The PDK used here is IHP SG13G2 with a modified .lib file: the timing, capacitance and power values were changed, while the .lef, .gds and wire RC files are unchanged. All results below are for the modified .lib, and differ from what the original PDK gives.

==> src/rtl/phy_rx_unstriper.sv <==
// phy_rx_unstriper: receive-side two-lane byte unstriper.
// Each lane feeds a small deskew FIFO. Byte pairs are popped together and
// reassembled into 32-bit words (lane0 = upper byte of each half-word).
// Optional feature macro: PHY_RX_ERR_CNT_EN adds a saturating err_count output.
module phy_rx_unstriper #(
    parameter int DEPTH = 4,
    parameter int PTR_W = 2
) (
    input  logic        clk_4f,
    input  logic        reset,
    input  logic        active,
    input  logic [7:0]  data_in_0,
    input  logic [7:0]  data_in_1,
    input  logic        valid_in_0,
    input  logic        valid_in_1,
    output logic [31:0] data_out,
    output logic        valid_out,
    output logic        half_pending,
    output logic        skew_err
`ifdef PHY_RX_ERR_CNT_EN
    ,
    output logic [7:0]  err_count
`endif
);

    typedef enum logic {
        S_EMPTY = 1'b0,
        S_HALF  = 1'b1
    } state_t;

    localparam logic [PTR_W:0] FULL_CNT = (PTR_W+1)'(DEPTH);

    // Per-lane FIFO storage and bookkeeping
    logic [7:0]       r_mem [2][DEPTH];
    logic [PTR_W-1:0] r_wr  [2];
    logic [PTR_W-1:0] r_rd  [2];
    logic [PTR_W:0]   r_cnt [2];

    logic [7:0]  w_din   [2];
    logic [7:0]  w_dout  [2];
    logic [1:0]  w_push;
    logic [1:0]  w_full;
    logic [1:0]  w_nempty;
    logic        w_pop;
    logic        w_ovf;
    logic        w_flush;

    state_t      r_state;
    state_t      w_state_nxt;
    logic [15:0] r_hi;
    logic [31:0] r_data;
    logic        r_valid;
    logic        r_half;
    logic        r_skew;

    assign w_din[0]  = data_in_0;
    assign w_din[1]  = data_in_1;
    assign w_dout[0] = r_mem[0][r_rd[0]];
    assign w_dout[1] = r_mem[1][r_rd[1]];

    assign w_push    = {active & valid_in_1, active & valid_in_0};
    assign w_full    = {(r_cnt[1] == FULL_CNT), (r_cnt[0] == FULL_CNT)};
    assign w_nempty  = {(r_cnt[1] != '0), (r_cnt[0] != '0)};

    // A pair pops only when both lanes hold a byte; lanes never pop alone.
    assign w_pop     = active & (&w_nempty);
    // Writing a full FIFO that is not draining this cycle means skew exceeded the budget.
    assign w_ovf     = (|(w_push & w_full)) & ~w_pop;
    assign w_flush   = ~active | w_ovf;

    // Lane FIFOs: push/pop pointers and occupancy, flushed on inactive link or overflow
    always_ff @(posedge clk_4f or negedge reset) begin
        if (!reset) begin
            for (int l = 0; l < 2; l++) begin
                r_wr[l]  <= '0;
                r_rd[l]  <= '0;
                r_cnt[l] <= '0;
                for (int d = 0; d < DEPTH; d++) begin
                    r_mem[l][d] <= 8'h00;
                end
            end
        end else if (w_flush) begin
            for (int l = 0; l < 2; l++) begin
                r_wr[l]  <= '0;
                r_rd[l]  <= '0;
                r_cnt[l] <= '0;
            end
        end else begin
            for (int l = 0; l < 2; l++) begin
                if (w_push[l]) begin
                    r_mem[l][r_wr[l]] <= w_din[l];
                    r_wr[l]           <= r_wr[l] + 1'b1;
                end
                if (w_pop) begin
                    r_rd[l] <= r_rd[l] + 1'b1;
                end
                case ({w_push[l], w_pop})
                    2'b10:   r_cnt[l] <= r_cnt[l] + 1'b1;
                    2'b01:   r_cnt[l] <= r_cnt[l] - 1'b1;
                    default: r_cnt[l] <= r_cnt[l];
                endcase
            end
        end
    end

    // Assembler state register
    always_ff @(posedge clk_4f or negedge reset) begin
        if (!reset) begin
            r_state <= S_EMPTY;
        end else begin
            r_state <= w_state_nxt;
        end
    end

    // Assembler next state: each pair pop toggles between upper and lower half-word
    always_comb begin
        w_state_nxt = r_state;
        if (w_flush) begin
            w_state_nxt = S_EMPTY;
        end else if (w_pop) begin
            case (r_state)
                S_EMPTY: w_state_nxt = S_HALF;
                S_HALF:  w_state_nxt = S_EMPTY;
                default: w_state_nxt = S_EMPTY;
            endcase
        end else begin
            w_state_nxt = r_state;
        end
    end

    // Word assembly and registered outputs; data_out holds between words
    always_ff @(posedge clk_4f or negedge reset) begin
        if (!reset) begin
            r_hi    <= 16'h0000;
            r_data  <= 32'h0000_0000;
            r_valid <= 1'b0;
            r_half  <= 1'b0;
            r_skew  <= 1'b0;
        end else begin
            r_valid <= 1'b0;
            r_skew  <= w_ovf;
            r_half  <= (w_state_nxt == S_HALF);
            if (w_pop && (r_state == S_EMPTY)) begin
                r_hi <= {w_dout[0], w_dout[1]};
            end
            if (w_pop && (r_state == S_HALF)) begin
                r_data  <= {r_hi, w_dout[0], w_dout[1]};
                r_valid <= 1'b1;
            end
        end
    end

    assign data_out     = r_data;
    assign valid_out    = r_valid;
    assign half_pending = r_half;
    assign skew_err     = r_skew;

`ifdef PHY_RX_ERR_CNT_EN
    logic [7:0] r_err_cnt;

    // Saturating count of overflow events; only reset clears it
    always_ff @(posedge clk_4f or negedge reset) begin
        if (!reset) begin
            r_err_cnt <= 8'h00;
        end else if (w_ovf && (r_err_cnt != 8'hFF)) begin
            r_err_cnt <= r_err_cnt + 8'h01;
        end else begin
            r_err_cnt <= r_err_cnt;
        end
    end

    assign err_count = r_err_cnt;
`endif

endmodule

==> config.mk <==
export PLATFORM = ihp-sg13g2
export DESIGN_NAME = phy_rx_unstriper
export DESIGN_NICKNAME = d
export VERILOG_FILES = /design/src/rtl/phy_rx_unstriper.sv
export SDC_FILE = /design/constraint.sdc
export NUM_CORES = 1
export LEC_CHECK = 0
export BUFFER_PORTS_ARGS = -buffer_cell sg13g2_buf_2
export CORE_AREA = 18 18 191 194
export CTS_CLUSTER_DIAMETER = 150
export DETAILED_ROUTE_END_ITERATION = 12
export DIE_AREA = 0 0 209 212
export LIB_FILES = /design/modified/sg13g2_stdcell_typ_1p20V_25C.lib
export MAX_ROUTING_LAYER = Metal4
export REMOVE_ABC_BUFFERS = 1
export SKIP_CTS_REPAIR_TIMING = 1
export SYNTH_ARGS = -nofsm -noshare
export SYNTH_HDL_FRONTEND = slang
export SYNTH_SLANG_ARGS = --single-unit
==> constraint.sdc <==
create_clock -name clk_4f -period 5.3 [get_ports clk_4f]
set_input_delay 0.53 -clock clk_4f [delete_from_list [all_inputs] [get_ports clk_4f]]
set_output_delay 0.53 -clock clk_4f [all_outputs]
set_load 0.1 [all_outputs]
==> ihp-sg13g2_excerpts/config.mk <==
# Excerpt of ihp-sg13g2/config.mk
# A value set with ?= is a default, which the design's own settings replace.
export DONT_USE_CELLS += \
sg13g2_lgcp_1 \
sg13g2_sighold \
sg13g2_slgcp_1 \
sg13g2_dfrbp_2
export IO_PLACER_V ?= Metal2
export IO_PLACER_H ?= Metal3
export MIN_ROUTING_LAYER    ?= Metal2
export MAX_ROUTING_LAYER    ?= Metal5
==> ihp-sg13g2_excerpts/tech.lef <==
# Excerpt of ihp-sg13g2/lef/sg13g2_tech.lef
LAYER Metal2
  TYPE ROUTING ;
  DIRECTION VERTICAL ;
  PITCH 0.48 ;
  WIDTH 0.20 ;
END Metal2
LAYER Metal3
  TYPE ROUTING ;
  DIRECTION HORIZONTAL ;
  PITCH 0.42 ;
  WIDTH 0.20 ;
END Metal3
LAYER Metal4
  TYPE ROUTING ;
  DIRECTION VERTICAL ;
  PITCH 0.48 ;
  WIDTH 0.20 ;
END Metal4
LAYER Metal5
  TYPE ROUTING ;
  DIRECTION HORIZONTAL ;
  PITCH 0.42 ;
  WIDTH 0.20 ;
END Metal5
# Excerpt of ihp-sg13g2/lef/sg13g2_stdcell.lef
SITE CoreSite
  CLASS CORE ;
  SIZE 0.48 BY 3.78 ;
END CoreSite
==> ihp-sg13g2_excerpts/setRC.tcl <==
# Excerpt of ihp-sg13g2/setRC.tcl
# Resistance in kohm and capacitance in pF, per um of wire. Final timing uses extracted values instead.
set_layer_rc -layer Metal2 -resistance 2.53519E-03 -capacitance 1.69121E-04
set_layer_rc -layer Metal3 -resistance 1.54329E-03 -capacitance 1.82832E-04
set_layer_rc -layer Metal4 -resistance 6.31424E-04 -capacitance 1.66454E-04
set_layer_rc -layer Metal5 -resistance 6.84051E-04 -capacitance 8.57431E-05
set_wire_rc -signal -resistance 2.07259E-03 -capacitance 1.73072E-04
set_wire_rc -clock -resistance 2.48603E-03 -capacitance 1.44812E-04
==> ihp-sg13g2_excerpts/modified/cells.lib <==
/* modified .lib (not the original values) */
/* An excerpt, not the whole library; the values are the modified ones that the flow read. Cells:
   for some kinds of gate, the type with the most instances after synthesis of run 1. Some cells of
   the worst setup path after synthesis of run 1 are included. Delay tables are given for some arcs
   of that path, cut to the rows and columns near its slews and loads. Of an arc's conditions, only
   those that set its delay on the path are kept. Further tables are examples, with their first few
   index points only. Everything else is left out. */
/* /design/modified/sg13g2_stdcell_typ_1p20V_25C.lib (modified) */
library (sg13g2_stdcell_typ_1p20V_25C) {
  delay_model : table_lookup;
  capacitive_load_unit (1,pf);
  leakage_power_unit : "1pW";
  time_unit : "1ns";
  voltage_unit : "1V";
  nom_voltage : 1.2;
  power_lut_template (POWER_7x7ds1) {
    variable_1 : input_transition_time;
    variable_2 : total_output_net_capacitance;
  }
  lu_table_template (TIMING_DELAY_7x7ds1) {
    variable_1 : input_net_transition;
    variable_2 : total_output_net_capacitance;
  }
  power_lut_template (passive_POWER_7x1ds1) {
    variable_1 : input_transition_time;
  }
  cell (sg13g2_a21oi_1) {
    area : 9.072;
    cell_leakage_power : 67.5414;
    pin (Y) {
      direction : "output";
      function : "!((A1*A2)+B1)";
      timing () {
        related_pin : "A1";
        timing_sense : negative_unate;
        timing_type : combinational;
        cell_rise (TIMING_DELAY_7x7ds1) {
          index_1 ("0.0186, 0.0966, 0.174");
          index_2 ("0.001, 0.0234, 0.039");
          values ( \
            "0.0680198, 0.259119, 0.389667", \
            "0.105339, 0.306185, 0.437348", \
            "0.125768, 0.345755, 0.478587" \
          );
        }
      }
    }
    pin (A1) {
      direction : "input";
      capacitance : 0.00316462;
      rise_capacitance : 0.00313522;
      fall_capacitance : 0.00319402;
    }
    pin (A2) {
      direction : "input";
      capacitance : 0.00320196;
      rise_capacitance : 0.00325061;
      fall_capacitance : 0.00315332;
    }
    pin (B1) {
      direction : "input";
      capacitance : 0.0030222;
      rise_capacitance : 0.00309624;
      fall_capacitance : 0.00294818;
    }
  }
  cell (sg13g2_and2_1) {
    area : 9.072;
    cell_leakage_power : 59.1723;
    pin (X) {
      direction : "output";
      function : "(A*B)";
    }
    pin (A) {
      direction : "input";
      capacitance : 0.00254256;
      rise_capacitance : 0.00254437;
      fall_capacitance : 0.00254074;
    }
    pin (B) {
      direction : "input";
      capacitance : 0.00253612;
      rise_capacitance : 0.0025895;
      fall_capacitance : 0.00248274;
    }
  }
  cell (sg13g2_and2_2) {
    area : 10.8864;
    pin (X) {
      direction : "output";
      function : "(A*B)";
      timing () {
        related_pin : "B";
        timing_sense : positive_unate;
        timing_type : combinational;
        cell_fall (TIMING_DELAY_7x7ds1) {
          index_1 ("0.0186, 0.0966, 0.174");
          index_2 ("0.001, 0.0468");
          values ( \
            "0.149739, 0.279734", \
            "0.229433, 0.361173", \
            "0.28588, 0.421704" \
          );
        }
      }
    }
    pin (A) {
      direction : "input";
      capacitance : 0.00253864;
      rise_capacitance : 0.00254264;
      fall_capacitance : 0.00253463;
    }
    pin (B) {
      direction : "input";
      capacitance : 0.00255322;
      rise_capacitance : 0.00261141;
      fall_capacitance : 0.00249503;
    }
  }
  cell (sg13g2_and3_2) {
    area : 12.7008;
    pin (X) {
      direction : "output";
      function : "(A*B*C)";
      timing () {
        related_pin : "C";
        timing_sense : positive_unate;
        timing_type : combinational;
        cell_fall (TIMING_DELAY_7x7ds1) {
          index_1 ("0.0186, 0.0966, 0.174");
          index_2 ("0.001, 0.0468");
          values ( \
            "0.164757, 0.299486", \
            "0.246957, 0.383166", \
            "0.307671, 0.447693" \
          );
        }
      }
    }
    pin (A) {
      direction : "input";
      capacitance : 0.00255446;
      rise_capacitance : 0.00255073;
      fall_capacitance : 0.00255819;
    }
    pin (B) {
      direction : "input";
      capacitance : 0.00252396;
      rise_capacitance : 0.00257083;
      fall_capacitance : 0.00247709;
    }
    pin (C) {
      direction : "input";
      capacitance : 0.00252784;
      rise_capacitance : 0.00258596;
      fall_capacitance : 0.00246972;
    }
  }
  cell (sg13g2_buf_16) {
    area : 45.36;
    pin (X) {
      direction : "output";
      function : "A";
      timing () {
        related_pin : "A";
        timing_sense : positive_unate;
        timing_type : combinational;
        cell_fall (TIMING_DELAY_7x7ds1) {
          index_1 ("0.0186, 0.0966");
          index_2 ("0.001, 0.3744");
          values ( \
            "0.0946844, 0.19434", \
            "0.150235, 0.251832" \
          );
        }
      }
    }
    pin (A) {
      direction : "input";
      capacitance : 0.0163679;
      rise_capacitance : 0.0166424;
      fall_capacitance : 0.0160934;
    }
  }
  cell (sg13g2_buf_4) {
    area : 14.5152;
    cell_leakage_power : 165.303;
    pin (X) {
      direction : "output";
      function : "A";
      internal_power () {
        related_pin : "A";
        rise_power (POWER_7x7ds1) {
          index_1 ("0.0186, 0.0966");
          index_2 ("0.001, 0.0936");
          values ( \
            "0.0247551, 0.0271991", \
            "0.0243925, 0.0260969" \
          );
        }
      }
    }
    pin (A) {
      direction : "input";
      capacitance : 0.00355406;
      rise_capacitance : 0.00370483;
      fall_capacitance : 0.00340331;
    }
  }
  cell (sg13g2_buf_8) {
    area : 23.5872;
    pin (X) {
      direction : "output";
      function : "A";
      timing () {
        related_pin : "A";
        timing_sense : positive_unate;
        timing_type : combinational;
        cell_fall (TIMING_DELAY_7x7ds1) {
          index_1 ("0.0186, 0.0966, 0.174");
          index_2 ("0.001, 0.1872");
          values ( \
            "0.0945612, 0.192876", \
            "0.150297, 0.250426", \
            "0.187406, 0.290781" \
          );
        }
      }
    }
    pin (A) {
      direction : "input";
      capacitance : 0.00822315;
      rise_capacitance : 0.0083605;
      fall_capacitance : 0.00808581;
    }
  }
  cell (sg13g2_dfrbpq_1) {
    area : 48.9888;
    cell_leakage_power : 362.466;
    pin (Q) {
      direction : "output";
      function : "IQ";
      timing () {
        related_pin : "CLK";
        timing_sense : non_unate;
        timing_type : rising_edge;
        cell_rise (TIMING_DELAY_7x7ds1) {
          index_1 ("0.0186, 0.0966");
          index_2 ("0.001, 0.0234, 0.039");
          values ( \
            "0.251662, 0.356705, 0.426444", \
            "0.312152, 0.41812, 0.488046" \
          );
        }
      }
    }
    pin (CLK) {
      direction : "input";
      capacitance : 0.00249271;
      rise_capacitance : 0.00267242;
      fall_capacitance : 0.00228306;
      internal_power () {
        rise_power (passive_POWER_7x1ds1) {
          index_1 ("0.0186, 0.0966");
          values ( \
            "0.017233, 0.0166304" \
          );
        }
      }
    }
    pin (D) {
      direction : "input";
      capacitance : 0.00127766;
      rise_capacitance : 0.00126858;
      fall_capacitance : 0.00128675;
    }
    pin (RESET_B) {
      direction : "input";
      capacitance : 0.00457799;
      rise_capacitance : 0.00458693;
      fall_capacitance : 0.00457054;
    }
    ff (IQ,IQN) {
      clear : "RESET_B'";
      clocked_on : "CLK";
      next_state : "D";
    }
  }
  cell (sg13g2_inv_1) {
    area : 5.4432;
    cell_leakage_power : 48.5125;
    pin (Y) {
      direction : "output";
      function : "!(A)";
      timing () {
        related_pin : "A";
        timing_sense : negative_unate;
        timing_type : combinational;
        cell_rise (TIMING_DELAY_7x7ds1) {
          index_1 ("0.0186, 0.0966");
          index_2 ("0.001, 0.0234");
          values ( \
            "0.0390729, 0.161304", \
            "0.0756835, 0.24202" \
          );
        }
      }
    }
    pin (A) {
      direction : "input";
      capacitance : 0.00361299;
      rise_capacitance : 0.00367819;
      fall_capacitance : 0.00354779;
    }
  }
  cell (sg13g2_mux2_1) {
    area : 18.144;
    cell_leakage_power : 133.023;
    pin (X) {
      direction : "output";
      function : "(!S*A0)+(S*A1)";
      timing () {
        related_pin : "S";
        timing_sense : negative_unate;
        timing_type : combinational;
        when : "(A0 * !A1)";
        cell_fall (TIMING_DELAY_7x7ds1) {
          index_1 ("0.174, 0.3294, 0.6408");
          index_2 ("0.001, 0.0234");
          values ( \
            "0.361407, 0.484616", \
            "0.418472, 0.541857", \
            "0.50194, 0.625369" \
          );
        }
      }
      internal_power () {
        related_pin : "S";
        rise_power (POWER_7x7ds1) {
          index_1 ("0.0186, 0.0966, 0.174");
          index_2 ("0.001, 0.0234, 0.039");
          values ( \
            "0.0149767, 0.0156047, 0.01565", \
            "0.014826, 0.0154221, 0.0155185", \
            "0.0147745, 0.0152538, 0.0153554" \
          );
        }
      }
    }
    pin (A0) {
      direction : "input";
      capacitance : 0.00291958;
      rise_capacitance : 0.00296416;
      fall_capacitance : 0.00287498;
    }
    pin (A1) {
      direction : "input";
      capacitance : 0.00302884;
      rise_capacitance : 0.00307325;
      fall_capacitance : 0.00298444;
    }
    pin (S) {
      direction : "input";
      capacitance : 0.00530283;
      rise_capacitance : 0.00535142;
      fall_capacitance : 0.00525423;
    }
  }
  cell (sg13g2_nand2_1) {
    area : 7.2576;
    cell_leakage_power : 38.9979;
    pin (Y) {
      direction : "output";
      function : "!(A*B)";
      timing () {
        related_pin : "A";
        timing_sense : negative_unate;
        timing_type : combinational;
        cell_rise (TIMING_DELAY_7x7ds1) {
          index_1 ("0.0186, 0.0966, 0.174");
          index_2 ("0.001, 0.0234");
          values ( \
            "0.0268072, 0.102495", \
            "0.0515726, 0.152825", \
            "0.0639316, 0.192703" \
          );
        }
      }
    }
    pin (A) {
      direction : "input";
      capacitance : 0.0024819;
      rise_capacitance : 0.00251777;
      fall_capacitance : 0.00244603;
    }
    pin (B) {
      direction : "input";
      capacitance : 0.00256118;
      rise_capacitance : 0.00266259;
      fall_capacitance : 0.00245977;
    }
  }
  cell (sg13g2_nor2_1) {
    area : 7.2576;
    cell_leakage_power : 60.5342;
    pin (Y) {
      direction : "output";
      function : "!(A+B)";
    }
    pin (A) {
      direction : "input";
      capacitance : 0.00364882;
      rise_capacitance : 0.00361462;
      fall_capacitance : 0.00368302;
    }
    pin (B) {
      direction : "input";
      capacitance : 0.00350287;
      rise_capacitance : 0.00359132;
      fall_capacitance : 0.00341441;
    }
  }
  cell (sg13g2_nor4_2) {
    area : 21.7728;
    pin (Y) {
      direction : "output";
      function : "!(A+B+C+D)";
      timing () {
        related_pin : "C";
        timing_sense : negative_unate;
        timing_type : combinational;
        cell_rise (TIMING_DELAY_7x7ds1) {
          index_1 ("0.0186, 0.0966");
          index_2 ("0.001, 0.0468");
          values ( \
            "0.125341, 0.502113", \
            "0.157776, 0.537902" \
          );
        }
      }
    }
    pin (A) {
      direction : "input";
      capacitance : 0.00691066;
      rise_capacitance : 0.00683082;
      fall_capacitance : 0.00699048;
    }
    pin (B) {
      direction : "input";
      capacitance : 0.00686059;
      rise_capacitance : 0.00683977;
      fall_capacitance : 0.0068814;
    }
    pin (C) {
      direction : "input";
      capacitance : 0.00680647;
      rise_capacitance : 0.00684018;
      fall_capacitance : 0.00677276;
    }
    pin (D) {
      direction : "input";
      capacitance : 0.00664076;
      rise_capacitance : 0.00686242;
      fall_capacitance : 0.00641911;
    }
  }
  cell (sg13g2_o21ai_1) {
    area : 9.072;
    cell_leakage_power : 49.3896;
    pin (Y) {
      direction : "output";
      function : "!((A1+A2)*B1)";
      timing () {
        related_pin : "A1";
        timing_sense : negative_unate;
        timing_type : combinational;
        cell_rise (TIMING_DELAY_7x7ds1) {
          index_1 ("0.0186, 0.0966, 0.174");
          index_2 ("0.001, 0.0234, 0.039");
          values ( \
            "0.0808782, 0.270589, 0.400491", \
            "0.115371, 0.309799, 0.440043", \
            "0.1378, 0.343356, 0.474077" \
          );
        }
      }
    }
    pin (A1) {
      direction : "input";
      capacitance : 0.00323669;
      rise_capacitance : 0.00332561;
      fall_capacitance : 0.00314776;
    }
    pin (A2) {
      direction : "input";
      capacitance : 0.00320698;
      rise_capacitance : 0.00338644;
      fall_capacitance : 0.00302751;
    }
    pin (B1) {
      direction : "input";
      capacitance : 0.00308124;
      rise_capacitance : 0.00316764;
      fall_capacitance : 0.00299485;
    }
  }
  cell (sg13g2_or4_1) {
    area : 14.5152;
    cell_leakage_power : 79.4298;
    pin (X) {
      direction : "output";
      function : "(A+B+C+D)";
      timing () {
        related_pin : "A";
        timing_sense : positive_unate;
        timing_type : combinational;
        cell_rise (TIMING_DELAY_7x7ds1) {
          index_1 ("0.0186, 0.0966");
          index_2 ("0.001, 0.0234, 0.039");
          values ( \
            "0.097272, 0.197555, 0.261181", \
            "0.159307, 0.25937, 0.323018" \
          );
        }
      }
    }
    pin (A) {
      direction : "input";
      capacitance : 0.00245846;
      rise_capacitance : 0.00247097;
      fall_capacitance : 0.00244595;
    }
    pin (B) {
      direction : "input";
      capacitance : 0.00237229;
      rise_capacitance : 0.00240564;
      fall_capacitance : 0.00233896;
    }
    pin (C) {
      direction : "input";
      capacitance : 0.00234117;
      rise_capacitance : 0.0023896;
      fall_capacitance : 0.00229275;
    }
    pin (D) {
      direction : "input";
      capacitance : 0.00226318;
      rise_capacitance : 0.00236224;
      fall_capacitance : 0.00216411;
    }
  }
  cell (sg13g2_xnor2_1) {
    area : 14.5152;
    cell_leakage_power : 97.3835;
    pin (Y) {
      direction : "output";
      function : "!(A^B)";
      timing () {
        related_pin : "A";
        timing_sense : non_unate;
        timing_type : combinational;
        cell_rise (TIMING_DELAY_7x7ds1) {
          index_1 ("0.0186, 0.0966");
          index_2 ("0.001, 0.0234, 0.039");
          values ( \
            "0.070171, 0.240475, 0.356488", \
            "0.1057, 0.281972, 0.398454" \
          );
        }
      }
    }
    pin (A) {
      direction : "input";
      capacitance : 0.00500339;
      rise_capacitance : 0.00503293;
      fall_capacitance : 0.00497385;
    }
    pin (B) {
      direction : "input";
      capacitance : 0.0045286;
      rise_capacitance : 0.00454755;
      fall_capacitance : 0.00450964;
    }
  }
}
Results with the modified .lib:
[Cells and area after synthesis of run 1, for the excerpt's cell types]
Instances and area
  dfrbpq_1: number 129, total area 6319.6 um2
  mux2_1: number 114, total area 2068.4 um2
  buf_4: number 11, total area 159.7 um2
  nor2_1: number 11, total area 79.8 um2
  nor4_2: number 8, total area 174.2 um2
  a21oi_1: number 8, total area 72.6 um2
  nand2_1: number 8, total area 58.1 um2
  xnor2_1: number 7, total area 101.6 um2
  inv_1: number 6, total area 32.7 um2
  and2_1: number 4, total area 36.3 um2
  or4_1: number 2, total area 29.0 um2
  and3_2: number 2, total area 25.4 um2
  o21ai_1: number 2, total area 18.1 um2
  buf_16: number 1, total area 45.4 um2
  buf_8: number 1, total area 23.6 um2
  and2_2: number 1, total area 10.9 um2
  types not in the excerpt (18): number 60, total area 1059.6 um2
  total: number 375, total area 10314.8 um2

[Worst setup path after synthesis of run 1, arc by arc]
No wires, ideal clock.
Start of the path
  path kind: in2reg
  arrival at the input port: 0.5300 ns
Arcs
  buf_16: timing arc A->X, transitions fall->fall, input slew 0.0000 ns, load 0.0276 pF, cell delay 0.0885 ns
  and2_2: timing arc B->X, transitions fall->fall, input slew 0.0308 ns, load 0.0081 pF, cell delay 0.1824 ns
  and3_2: timing arc C->X, transitions fall->fall, input slew 0.0604 ns, load 0.0081 pF, cell delay 0.2298 ns
  buf_8: timing arc A->X, transitions fall->fall, input slew 0.0616 ns, load 0.0292 pF, cell delay 0.1404 ns
  nor4_2: timing arc C->Y, transitions fall->rise, input slew 0.0418 ns, load 0.0428 pF, cell delay 0.4799 ns
  mux2_1: timing arc S->X, transitions rise->fall, input slew 0.5656 ns, load 0.0013 pF, cell delay 0.4834 ns
At the end point
  arrival: 2.1343 ns
  data required time: 5.0834 ns
  slack: 2.9491 ns

Results with the modified .lib:
==> metrics.md, run 1 <==
| Metric | Value |
|---|---|
| Run status | complete, but fails checks |
| Violations in the final reports | max-fanout violations |
| DPL Wire Length | 11800 um |
| Count of state elements after synthesis | 129 |
| Combinational family with the most area after synthesis | multiplexers |
| # IOs | 56 |
| Path category of the worst min-delay check | input port to asynchronous set/reset pin |
| Final Routed Wirelength | 16400 um |
| Worst slew slack as a fraction of its limit | 62.8% |
| Remaining design rule violation count | 0 |
| Total gr overflow | 0 |
| Largest fanout on the critical path | 8 |
| Setup violations, final | 0 |
| Setup repair after global routing missed its margin | false |
| Number of cell rows | 46 |
| Ratio of cells with drive above 1 in the final layout | 24.0% |
| Number of unique standard cell types used by synthesis | 34 |
| Power per unit of standard cell area | 422 nW/um2 |
| Number of nets in the layout | 510 |
| Clk Latency, worst-skew pair | 0.58 ns |
| Synthesized-area fraction occupied by ao, oa, aoi and oai cells | 1.49% |
| Final weighted congestion of routability-driven global placement | 0.579 |
| Worst Tran Pin Value | 0.933 ns |
| Post-synthesis instance total | 375 |
| TritonCTS clock tree | done |
| Synthesized cell area | 10300 um2 |
| Routed Antenna Nets | 0 |
| Antenna violations before repair | 0 |
| TritonCTS buffer count | 49 |
| Vias | 3241 |
| CTS Buffer Depth | 3 |
| Ys flop type | sg13g2_dfrbpq_1 |
| Average wire length per cell after detail routing | 33.6 um |
| Synthesized area per cell | 27.5 um2 |
| Number of placed cells counting well taps | 438 |
| Final-report hold violation count | 0 |
| Kind of capture point of the worst setup path | flip-flop |
| Number of diodes added for antenna fixing | 0 |
| Non-filler cells, final | 488 |
| Final clock period utilization by the worst path | 58.1% |
| Number of tap cells added at floorplan | 0 |
| Wire length of the first global-routing pass | 25800 um |
| Sequential area share after synthesis | 61.3% |
| Worst path slowest cell | sg13g2_buf_1 |
| Number of maximum-capacitance constraint violations | 0 |
| H-tree lvl count | 5 |
| Clock transition at the registers of the reported paths | 0.04 ns |
| Number of clock sinks seen by CTS | 129 |
| Most frequent cell on the critical path | sg13g2_buf_1 |
| Simple-Gate Fraction of Synth Area | 6.42% |
| XOR/XNOR share of the synthesized area | 1.27% |
| Buffers on Ports | 55 |
| Detailed Route Iter0 Violations | 135 |
| First-pass iteration count of the detailed router | 4 |
| Fillers | 1714 |
| Req. time, crit path | 5.66 ns |
| Endpoint arrival time on the critical path | 3.44 ns |
| Placeable core region | 30000 um2 |
| Number of warnings printed during yosys synthesis | 1 |
| Cells along the critical path | or3_1 > nand3_1 > nor2_1 > buf_1 > buf_1 > mux2_1 |
| Top cell family by delay on the critical path | simple AND/OR/NAND/NOR gates |
| Detail-routed via count per cell | 6.64 |
| Share of cell area taken by muxes after synthesis | 26.0% |
| Setup TNS Final | 0 ns |
| Pin count of the biggest net entering global routing | 17 |
| WP buf/inv | 2 |
| Overall die height | 212 um |
| Maximum resistive drop on vdd | 7190 uV |
| Static Leak | 588 nW |
| Starting Density | 34.4% |
| Critical path launch point type | flip-flop |
| GRT Overall Usage | 7.14% |
| Maximum clock skew at final layout | 0.00808 ns |
| Design Power | 5.16 mW |
| Number of max-fanout violations in the final report | 1 |
| Maximum achievable frequency | 325 MHz |
| Synthesis-to-finish area growth | 18.6% |
| Slowest Stage Delay on Critical Path | 0.45 ns |
| Chip width | 209 um |
| Final-report max-slew violation count | 0 |
| Die Area | 44300 um2 |
| Via count of the first global-routing pass | 3688 |
| Type of the worst setup path | flip-flop to flip-flop |
| Root buf cell | sg13g2_buf_8 |
| Clock period minus final worst setup slack | 3.08 ns |
## stage by stage
stage	area, um2	util [%]	hold slack (ns)	setup slack (ns)
final	12200	40.8	0.332	2.22
after global routing	12200	40.8	0.305	1.90
after detailed placement	10700	35.8	0.497	2.16
after CTS	12200	40.8	0.311	2.15
after floorplan	9980	-	0.454	2.49
after global placement	10700	35.8	0.473	2.21
## Yosys cell counts (all sizes together) (2+ instances only)
cell type,number,share of area (%)
mux2,114,20
nand2b,3,0.26
nand3,6,0.53
a21o,3,0.37
nand2,8,0.56
nor2,11,0.77
xnor2,7,0.99
inv,6,0.32
mux4,16,5.9
a21oi,9,0.84
dfrbpq,129,61
or3,2,0.25
nand4,2,0.21
and3,4,0.49
o21ai,2,0.18
or4,2,0.28
buf,26,3.3
nor3,3,0.26
xor2,2,0.28
nor4,10,1.9
and2,5,0.46
## path summary, 6_finish.rpt
| path | start | end | slack [ns] | cells after the start |
|---|---|---|---|---|
| max reg2reg | r_cnt[0] | r_hi[6] | 2.22 | 6 |
| max in group asynchronous | reset | data_out[18] | 3.39 | 5 |
| min | reset | r_mem[7] | 0.33 | 1 |
| max | r_cnt[0] | r_hi[6] | 2.22 | 6 |
| min reg2reg | r_wr[2] | r_wr[2] | 0.52 | 2 |
| min in group clk_4f | data_in_1[4] | r_mem[28] | 0.34 | 2 |
## final cells by class
type	count	area, um2	area share, %
Sequential cell	129	6320	51.6
Inverter	6	32.7	0.267
Timing Repair Buffer	89	746	6.09
Clock buffer	50	1510	12.4
Multi-Input combinational cell	214	3630	29.6
## power breakdown
group / switching (mW) / internal [mW]
combinational: 0.418 / 0.403
clock: 0.331 / 1.24
sequential: 0.103 / 2.66
total: 0.852 / 4.31
## cells by family (layout without fill, tap and decap cells)
logic type / after synthesis / count (layout)
and+or+nand+nor: 60 / 60
xor gates and xnor gates: 9 / 9
muxes: 130 / 130
DFF: 129 / 129
AOI/OAI and AO/OA: 15 / 15
buffers and inverters: 32 / 145
## state kept, by name (all words and copies together) (netlist names)
name and cells:
r_hi 16, r_cnt 6, r_mem 64, skew_err 1, r_wr 4, half_pending 1, r_rd 4, valid_out 1
data_out 32
## metal layers
layer   track usage, %  vias up  wire length, um  part of all wire, %
Metal4          0.0201        0               73                 0.44
Metal2            13.0     1511             9160                   56
Metal3            8.09       17             7190                   44
Metal5               -        -                0                    0
Metal1               -     1713                -                    -
## cell usage in the layout, fill, tap and decap left out, types with 3 or more instances in the layout
cell               n
sg13g2_xnor2_1     7
sg13g2_a21o_1      3
sg13g2_and2_1      4
sg13g2_buf_8      33
sg13g2_nor4_2      8
sg13g2_buf_16     16
sg13g2_inv_1       6
sg13g2_nor2_1     11
sg13g2_a21oi_1     8
sg13g2_buf_2      56
sg13g2_dfrbpq_1  129
sg13g2_buf_1      34
sg13g2_mux4_1     16
sg13g2_nand3_1     6
sg13g2_nand2b_1    3
sg13g2_nand2_1     8
sg13g2_nor3_1      3
sg13g2_mux2_1    114
No activity file was read; power rests on OpenSTA's default activity.
==> inputs of run 2 (changes only) <==
- ABC_AREA: default -> 1
- CORE_AREA: 18 18 191 194 -> 18 18 197 200
- DIE_AREA: 0 0 209 212 -> 0 0 215 218
- clock period: 5.3 -> 2.8 ns (I/O delays scaled with it)
Results with the modified .lib:
==> run 2 against run 1 <==
Compared with the run above: the flow still finishes with violations (max-fanout violations); via count is 50% higher; first-iteration DRC count up 37%; clock power is 89% higher; sequential cell count is the same; critical path type unchanged; largest cell class unchanged.
==> metrics.md, run 2 <==
| Metric | Value |
|---|---|
| Fillers | 1954 |
| Number of placed cells counting well taps | 792 |
| Total gr overflow | 0 |
| Setup TNS Final | 0 ns |
| Proportion of power drawn by the clock network | 29.2% |
| Clock period minus final worst setup slack | 2.39 ns |
| # IOs | 56 |
| Area occupied by multi-input gates | 3880 um2 |
| Endpoint arrival time on the critical path | 2.77 ns |
| Number of max-fanout violations in the final report | 1 |
| Setup violations, final | 0 |
| Count of state elements after synthesis | 129 |
| Proportion of netlist area held by the largest area contributor | 57.4% |
| GRT Overall Usage | 8.13% |
| CTS Buffer Depth | 3 |
| Detail-routed via count per cell | 5.68 |
| Maximum clock skew at final layout | 0.0114 ns |
| Antenna violations before repair | 0 |
| Chip width | 215 um |
| Highest routing layer actually used | Metal4 |
| Maximum resistive drop on vdd | 12400 uV |
| WL Metal4 | 221 um |
| Number of warnings printed during yosys synthesis | 1 |
| Worst slew slack as a fraction of its limit | 75.8% |
| Final clock period utilization by the worst path | 85.3% |
| Final Routed Wirelength | 20400 um |
| Number of diodes added for antenna fixing | 0 |
| Ratio of cells with drive above 1 in the final layout | 14.8% |
| Final weighted congestion of routability-driven global placement | 0.553 |
| First-pass iteration count of the detailed router | 4 |
| Clk Latency, worst-skew pair | 0.59 ns |
| Number of tap cells added at floorplan | 0 |
| Number of nets in the layout | 880 |
| Vias | 4873 |
| Static Leak | 598 nW |
| Top cells by instance count after synthesis | sg13g2_nand2_1, sg13g2_dfrbpq_1, sg13g2_o21ai_1 |
| Worst Tran Pin Value | 0.606 ns |
| Ranking of synthesized cells by area | sg13g2_dfrbpq_1, sg13g2_nand2_1, sg13g2_o21ai_1, sg13g2_inv_1, sg13g2_nor2_1 |
| Average wire length per cell after detail routing | 23.7 um |
| Req. time, crit path | 3.18 ns |
| Overall die height | 218 um |
| Path category of the worst min-delay check | input port to asynchronous set/reset pin |
| Post-synthesis instance total | 713 |
| Clock transition at the registers of the reported paths | 0.03 ns |
| TritonCTS clock tree | done |
| Wl on Metal2 | 11200 um |
| Number of unique standard cell types used by synthesis | 21 |
| Net switching share of the total power | 21.1% |
| Net switching power | 2.16 mW |
| Violations in the final reports | max-fanout violations |
| Number of maximum-capacitance constraint violations | 0 |
| Kind of capture point of the worst setup path | flip-flop |
| Commonest cells after routing, fill and taps aside | sg13g2_nand2_1, sg13g2_dfrbpq_1, sg13g2_o21ai_1, sg13g2_inv_1, sg13g2_buf_1 |
| Via count of the first global-routing pass | 5027 |
| Cell type with the highest aggregate area in the netlist | sg13g2_dfrbpq_1 |
| Number of cell rows | 47 |
| Commonest non-fill, non-tap cell in the layout | sg13g2_nand2_1 |
| Logic pwr share | 18.7% |
| Routed Antenna Nets | 0 |
| Wire length of the first global-routing pass | 31700 um |
| Synthesis-to-finish area growth | 20.9% |
| Final-report max-slew violation count | 0 |
| Reg with most FFs | r_mem |
| Synthesized cell area | 11000 um2 |
| Type of the worst setup path | flip-flop to flip-flop |
| Int Pwr | 8.10 mW |
| TritonCTS buffer count | 49 |
| Pin count of the biggest net entering global routing | 17 |
| Wire length on Metal3 | 8980 um |
| Detailed Route Iter0 Violations | 185 |
| Final-report hold violation count | 0 |
| Non-filler cells, final | 858 |
| Most frequent cell after synthesis | sg13g2_nand2_1 |
| Sequential area share after synthesis | 57.4% |
| Total non-filler cell area in the finished layout | 13300 um2 |
| DPL Wire Length | 14700 um |
| Root buf cell | sg13g2_buf_8 |
| Critical path launch point type | flip-flop |
| Buffers on Ports | 55 |
| Placeable core region | 31700 um2 |
| Power per unit of standard cell area | 771 nW/um2 |
| H-tree lvl count | 5 |
| Setup repair after global routing missed its margin | false |
| Flop pwr share | 52.1% |
| Remaining design rule violation count | 0 |
| Register cell area after layout | 6320 um2 |
| Die Area | 46900 um2 |
| Maximum achievable frequency | 419 MHz |
| Starting Density | 34.7% |
| Dpl cell area | 11500 um2 |
| Number of flip-flops in the largest register | 64 |
| Synthesized area per cell | 15.4 um2 |
| Number of clock sinks seen by CTS | 129 |
| Largest fanout on the critical path | 8 |
| Ys flop type | sg13g2_dfrbpq_1 |
| Run status | complete, but fails checks |
-- run 2: changes by cell type after synthesis, sizes merged, moves of 10 or more --
cell / delta
nand2: +276
o21ai: +115
mux2: -114
inv: +64
nor2: +24
mux4: -16
nand3: +11
nor4: -10
-- run 2: cells by family (layout without fill, tap and decap cells) --
logic type / count (synthesis) / count (layout) / synth area share [%]
buffers and inverters: 105 / 250 / 7.34
XOR/XNOR: 4 / 4 / 0.528
AND/OR/NAND/NOR: 358 / 358 / 25.1
flip-flops: 129 / 129 / 57.4
AO/OA/AOI/OAI: 117 / 117 / 9.65
-- run 2: area by class of cell --
class	count	share of cell area (%)
Multi-Input combinational cell	479	29.1
Timing Repair Buffer	130	8.95
Inverter	70	3.03
Clock buffer	50	11.4
Sequential cell	129	47.5
-- run 2: per-layer routing --
layer   track usage (%)  vias up
Metal1                -     2636
Metal2             14.4     2188
Metal3             9.60       49
Metal4                0        0
Metal5                -        -
-- run 2: power groups by stage --
stage | sequential [mW] | clock [mW] | combinational [mW]
6_report | 5.35 | 2.99 | 1.92
3_3_place_gp | 5.38 | 0 | 1.90
2_1_floorplan | 6.07 | 0 | 0.698
5_1_grt | 5.39 | 3.11 | 2.09
4_1_cts | 5.35 | 3.02 | 1.92
3_5_place_dp | 5.39 | 0 | 1.91
-- run 2: worst max-delay path, cell delays in order, from the launching register on --
cell and delay (ns):
sg13g2_dfrbpq_1 0.34, sg13g2_nor2_2 0.13, sg13g2_nand2_2 0.06, sg13g2_nand3_1 0.26
sg13g2_nand2_2 0.15, sg13g2_buf_1 0.25, sg13g2_nand3_1 0.39, sg13g2_nor2_2 0.38
sg13g2_nand2_1 0.14, sg13g2_nand2_1 0.08
-- run 2: stage by stage --
stage,utilization (%),power [mW],hold slack [ns],setup slack (ns)
after floorplan,-,6.77,0.412,0.341
after CTS,41.1,10.3,-0.0641,0.379
after global placement,36.3,7.28,0.425,0.562
final,41.9,10.3,0.126,0.412
after detailed placement,36.3,7.30,0.429,0.424
after global routing,41.9,10.6,0.100,0.122
-- run 2: final timing paths --
kind	endpoint	from	slack [ns]	cells past startpoint
max	r_mem[44]	r_cnt[0]	0.41	9
min	r_mem[35]	reset	0.13	1
max reg2reg	r_mem[44]	r_cnt[0]	0.41	9
min reg2reg	data_out[30]	data_out[30]	0.44	2
max in group asynchronous	r_mem[18]	reset	1.81	3
min in group clk_4f	half_pending	active	0.17	3
==> inputs of run 3 (changes only) <==
- ABC_AREA: 1 -> default
- CORE_AREA: 18 18 197 200 -> 18 18 191 194
- DIE_AREA: 0 0 215 218 -> 0 0 209 212
- GPL_TIMING_DRIVEN: default -> 1
Results with the modified .lib:
==> run 3 against run 2 <==
Compared with the run above: worst hold slack lost 0.051 ns; first-iteration DRC count fell by 23%; highest routed layer unchanged; routed wire length fell by 18%; critical path depth down 3; fmax fell by 4.4%; non-clock buffer count shrank 25; the run still ends with max-fanout violations unresolved; count of clock-buffer cells in the layout did not move; largest power group unchanged.
==> metrics.md, run 3 (synthesis results as in run 1) <==
| Metric | Value |
|---|---|
| Number of cell rows | 46 |
| Number of clock sinks seen by CTS | 129 |
| Setup TNS Final | 0 ns |
| Number of flip-flops in the largest register | 64 |
| First-pass iteration count of the detailed router | 4 |
| Design Power | 9.77 mW |
| Violations in the final reports | max-fanout violations |
| Setup repair after global routing missed its margin | false |
| Total gr overflow | 0 |
| Antenna violations before repair | 0 |
| Die Area | 44300 um2 |
| Average wire length per cell after detail routing | 33.2 um |
| Clock transition at the registers of the reported paths | 0.04 ns |
| Power per unit of standard cell area | 789 nW/um2 |
| Final weighted congestion of routability-driven global placement | 0.568 |
| Vias | 3316 |
| H-tree lvl count | 5 |
| Placeable core region | 30000 um2 |
| Ratio of cells with drive above 1 in the final layout | 24.4% |
| Maximum resistive drop on vdd | 7180 uV |
| Maximum clock skew at final layout | 0.0117 ns |
| Starting Density | 34.4% |
| Chip width | 209 um |
| Number of nets in the layout | 526 |
| Wl on Metal2 | 9620 um |
| Worst slew slack as a fraction of its limit | 70.0% |
| Path category of the worst min-delay check | input port to flip-flop |
| Final Routed Wirelength | 16800 um |
| Number of max-fanout violations in the final report | 1 |
| Pin count of the biggest net entering global routing | 17 |
| Root buf cell | sg13g2_buf_8 |
| Total non-filler cell area in the finished layout | 12400 um2 |
| # IOs | 56 |
| Remaining design rule violation count | 0 |
| Run status | complete, but fails checks |
| Worst Tran Pin Value | 0.753 ns |
| DPL Wire Length | 12000 um |
| Commonest cells after routing, fill and taps aside | sg13g2_dfrbpq_1, sg13g2_mux2_1, sg13g2_buf_2, sg13g2_buf_1, sg13g2_buf_8 |
| Number of tap cells added at floorplan | 0 |
| Largest fanout on the critical path | 8 |
| Wire length on Metal3 | 7000 um |
| GRT Overall Usage | 7.33% |
| Final design utilization | 41.3% |
| Worst reg-to-reg setup slack | 0.30 ns |
| Via count of the first global-routing pass | 3719 |
| Commonest non-fill, non-tap cell in the layout | sg13g2_dfrbpq_1 |
| Buffers on Ports | 55 |
| Fillers | 1726 |
| Number of maximum-capacitance constraint violations | 0 |
| Final-report max-slew violation count | 0 |
| Detail-routed via count per cell | 6.58 |
| Reg with most FFs | r_mem |
| CTS Buffer Depth | 3 |
| Final-report hold violation count | 0 |
| Static Leak | 583 nW |
| Area occupied by multi-input gates | 3630 um2 |
| Maximum achievable frequency | 400 MHz |
| Number of diodes added for antenna fixing | 0 |
| Wire length of the first global-routing pass | 26300 um |
| Setup violations, final | 0 |
| TritonCTS clock tree | done |
| TritonCTS buffer count | 49 |
| Endpoint arrival time on the critical path | 2.87 ns |
| Kind of capture point of the worst setup path | flip-flop |
| Routed Antenna Nets | 0 |
| Clock period minus final worst setup slack | 2.50 ns |
| Synthesis-to-finish area growth | 20.0% |
| Final clock period utilization by the worst path | 89.3% |
| WL Metal4 | 130 um |
| Detailed Route Iter0 Violations | 143 |
| Critical path launch point type | flip-flop |
| Clk Latency, worst-skew pair | 0.58 ns |
| Dpl cell area | 10900 um2 |
| Req. time, crit path | 3.17 ns |
| Overall die height | 212 um |
| Type of the worst setup path | flip-flop to flip-flop |
| Register cell area after layout | 6320 um2 |
## run 3: area by class of cell
type / instances / area share [%]
Sequential cell: 129 / 51.1
Clock buffer: 50 / 12.2
Inverter: 6 / 0.264
Multi-Input combinational cell: 214 / 29.3
Timing Repair Buffer: 105 / 7.17
## run 3: layer usage
layer	up-vias	track usage (%)	share of wire [%]
Metal1	1752	-	-
Metal2	1534	14.0	57
Metal3	30	7.84	42
Metal4	0	0	0.78
Metal5	-	-	0
## run 3: power by group
part | total (mW) | switching, mW | internal, mW
registers | 5.24 | 0.196 | 5.04
clock network | 2.98 | 0.623 | 2.36
logic | 1.55 | 0.794 | 0.761
## run 3: worst max-delay path, stage by stage, from the launching register on
cell and delay, ns:
sg13g2_dfrbpq_1 0.42, sg13g2_or3_1 0.35, sg13g2_and3_1 0.49, sg13g2_nand2_1 0.18, sg13g2_buf_8 0.19, sg13g2_buf_1 0.30
sg13g2_mux2_1 0.37
## run 3: path summary, 6_finish.rpt
path                              startpoint            to  depth (start not counted)
min in group asynchronous              reset     r_mem[30]                          1
worst max-delay path                r_cnt[0]  data_out[11]                          6
worst min-delay path            data_in_1[0]      r_mem[0]                          2
worst max register to register      r_cnt[0]  data_out[11]                          6
worst min register to register       r_wr[2]       r_wr[2]                          2
max in group asynchronous              reset     r_mem[58]                          4
## run 3: metrics by stage
step                instances  setup WS [ns]  hold WS, ns
finish                    504          0.301       0.0751
CTS                       504          0.293       0.0510
global route              504          0.139       0.0240
global placement          454          0.392        0.484
detailed placement        454          0.294        0.491
floorplan                 349        -0.0129        0.436
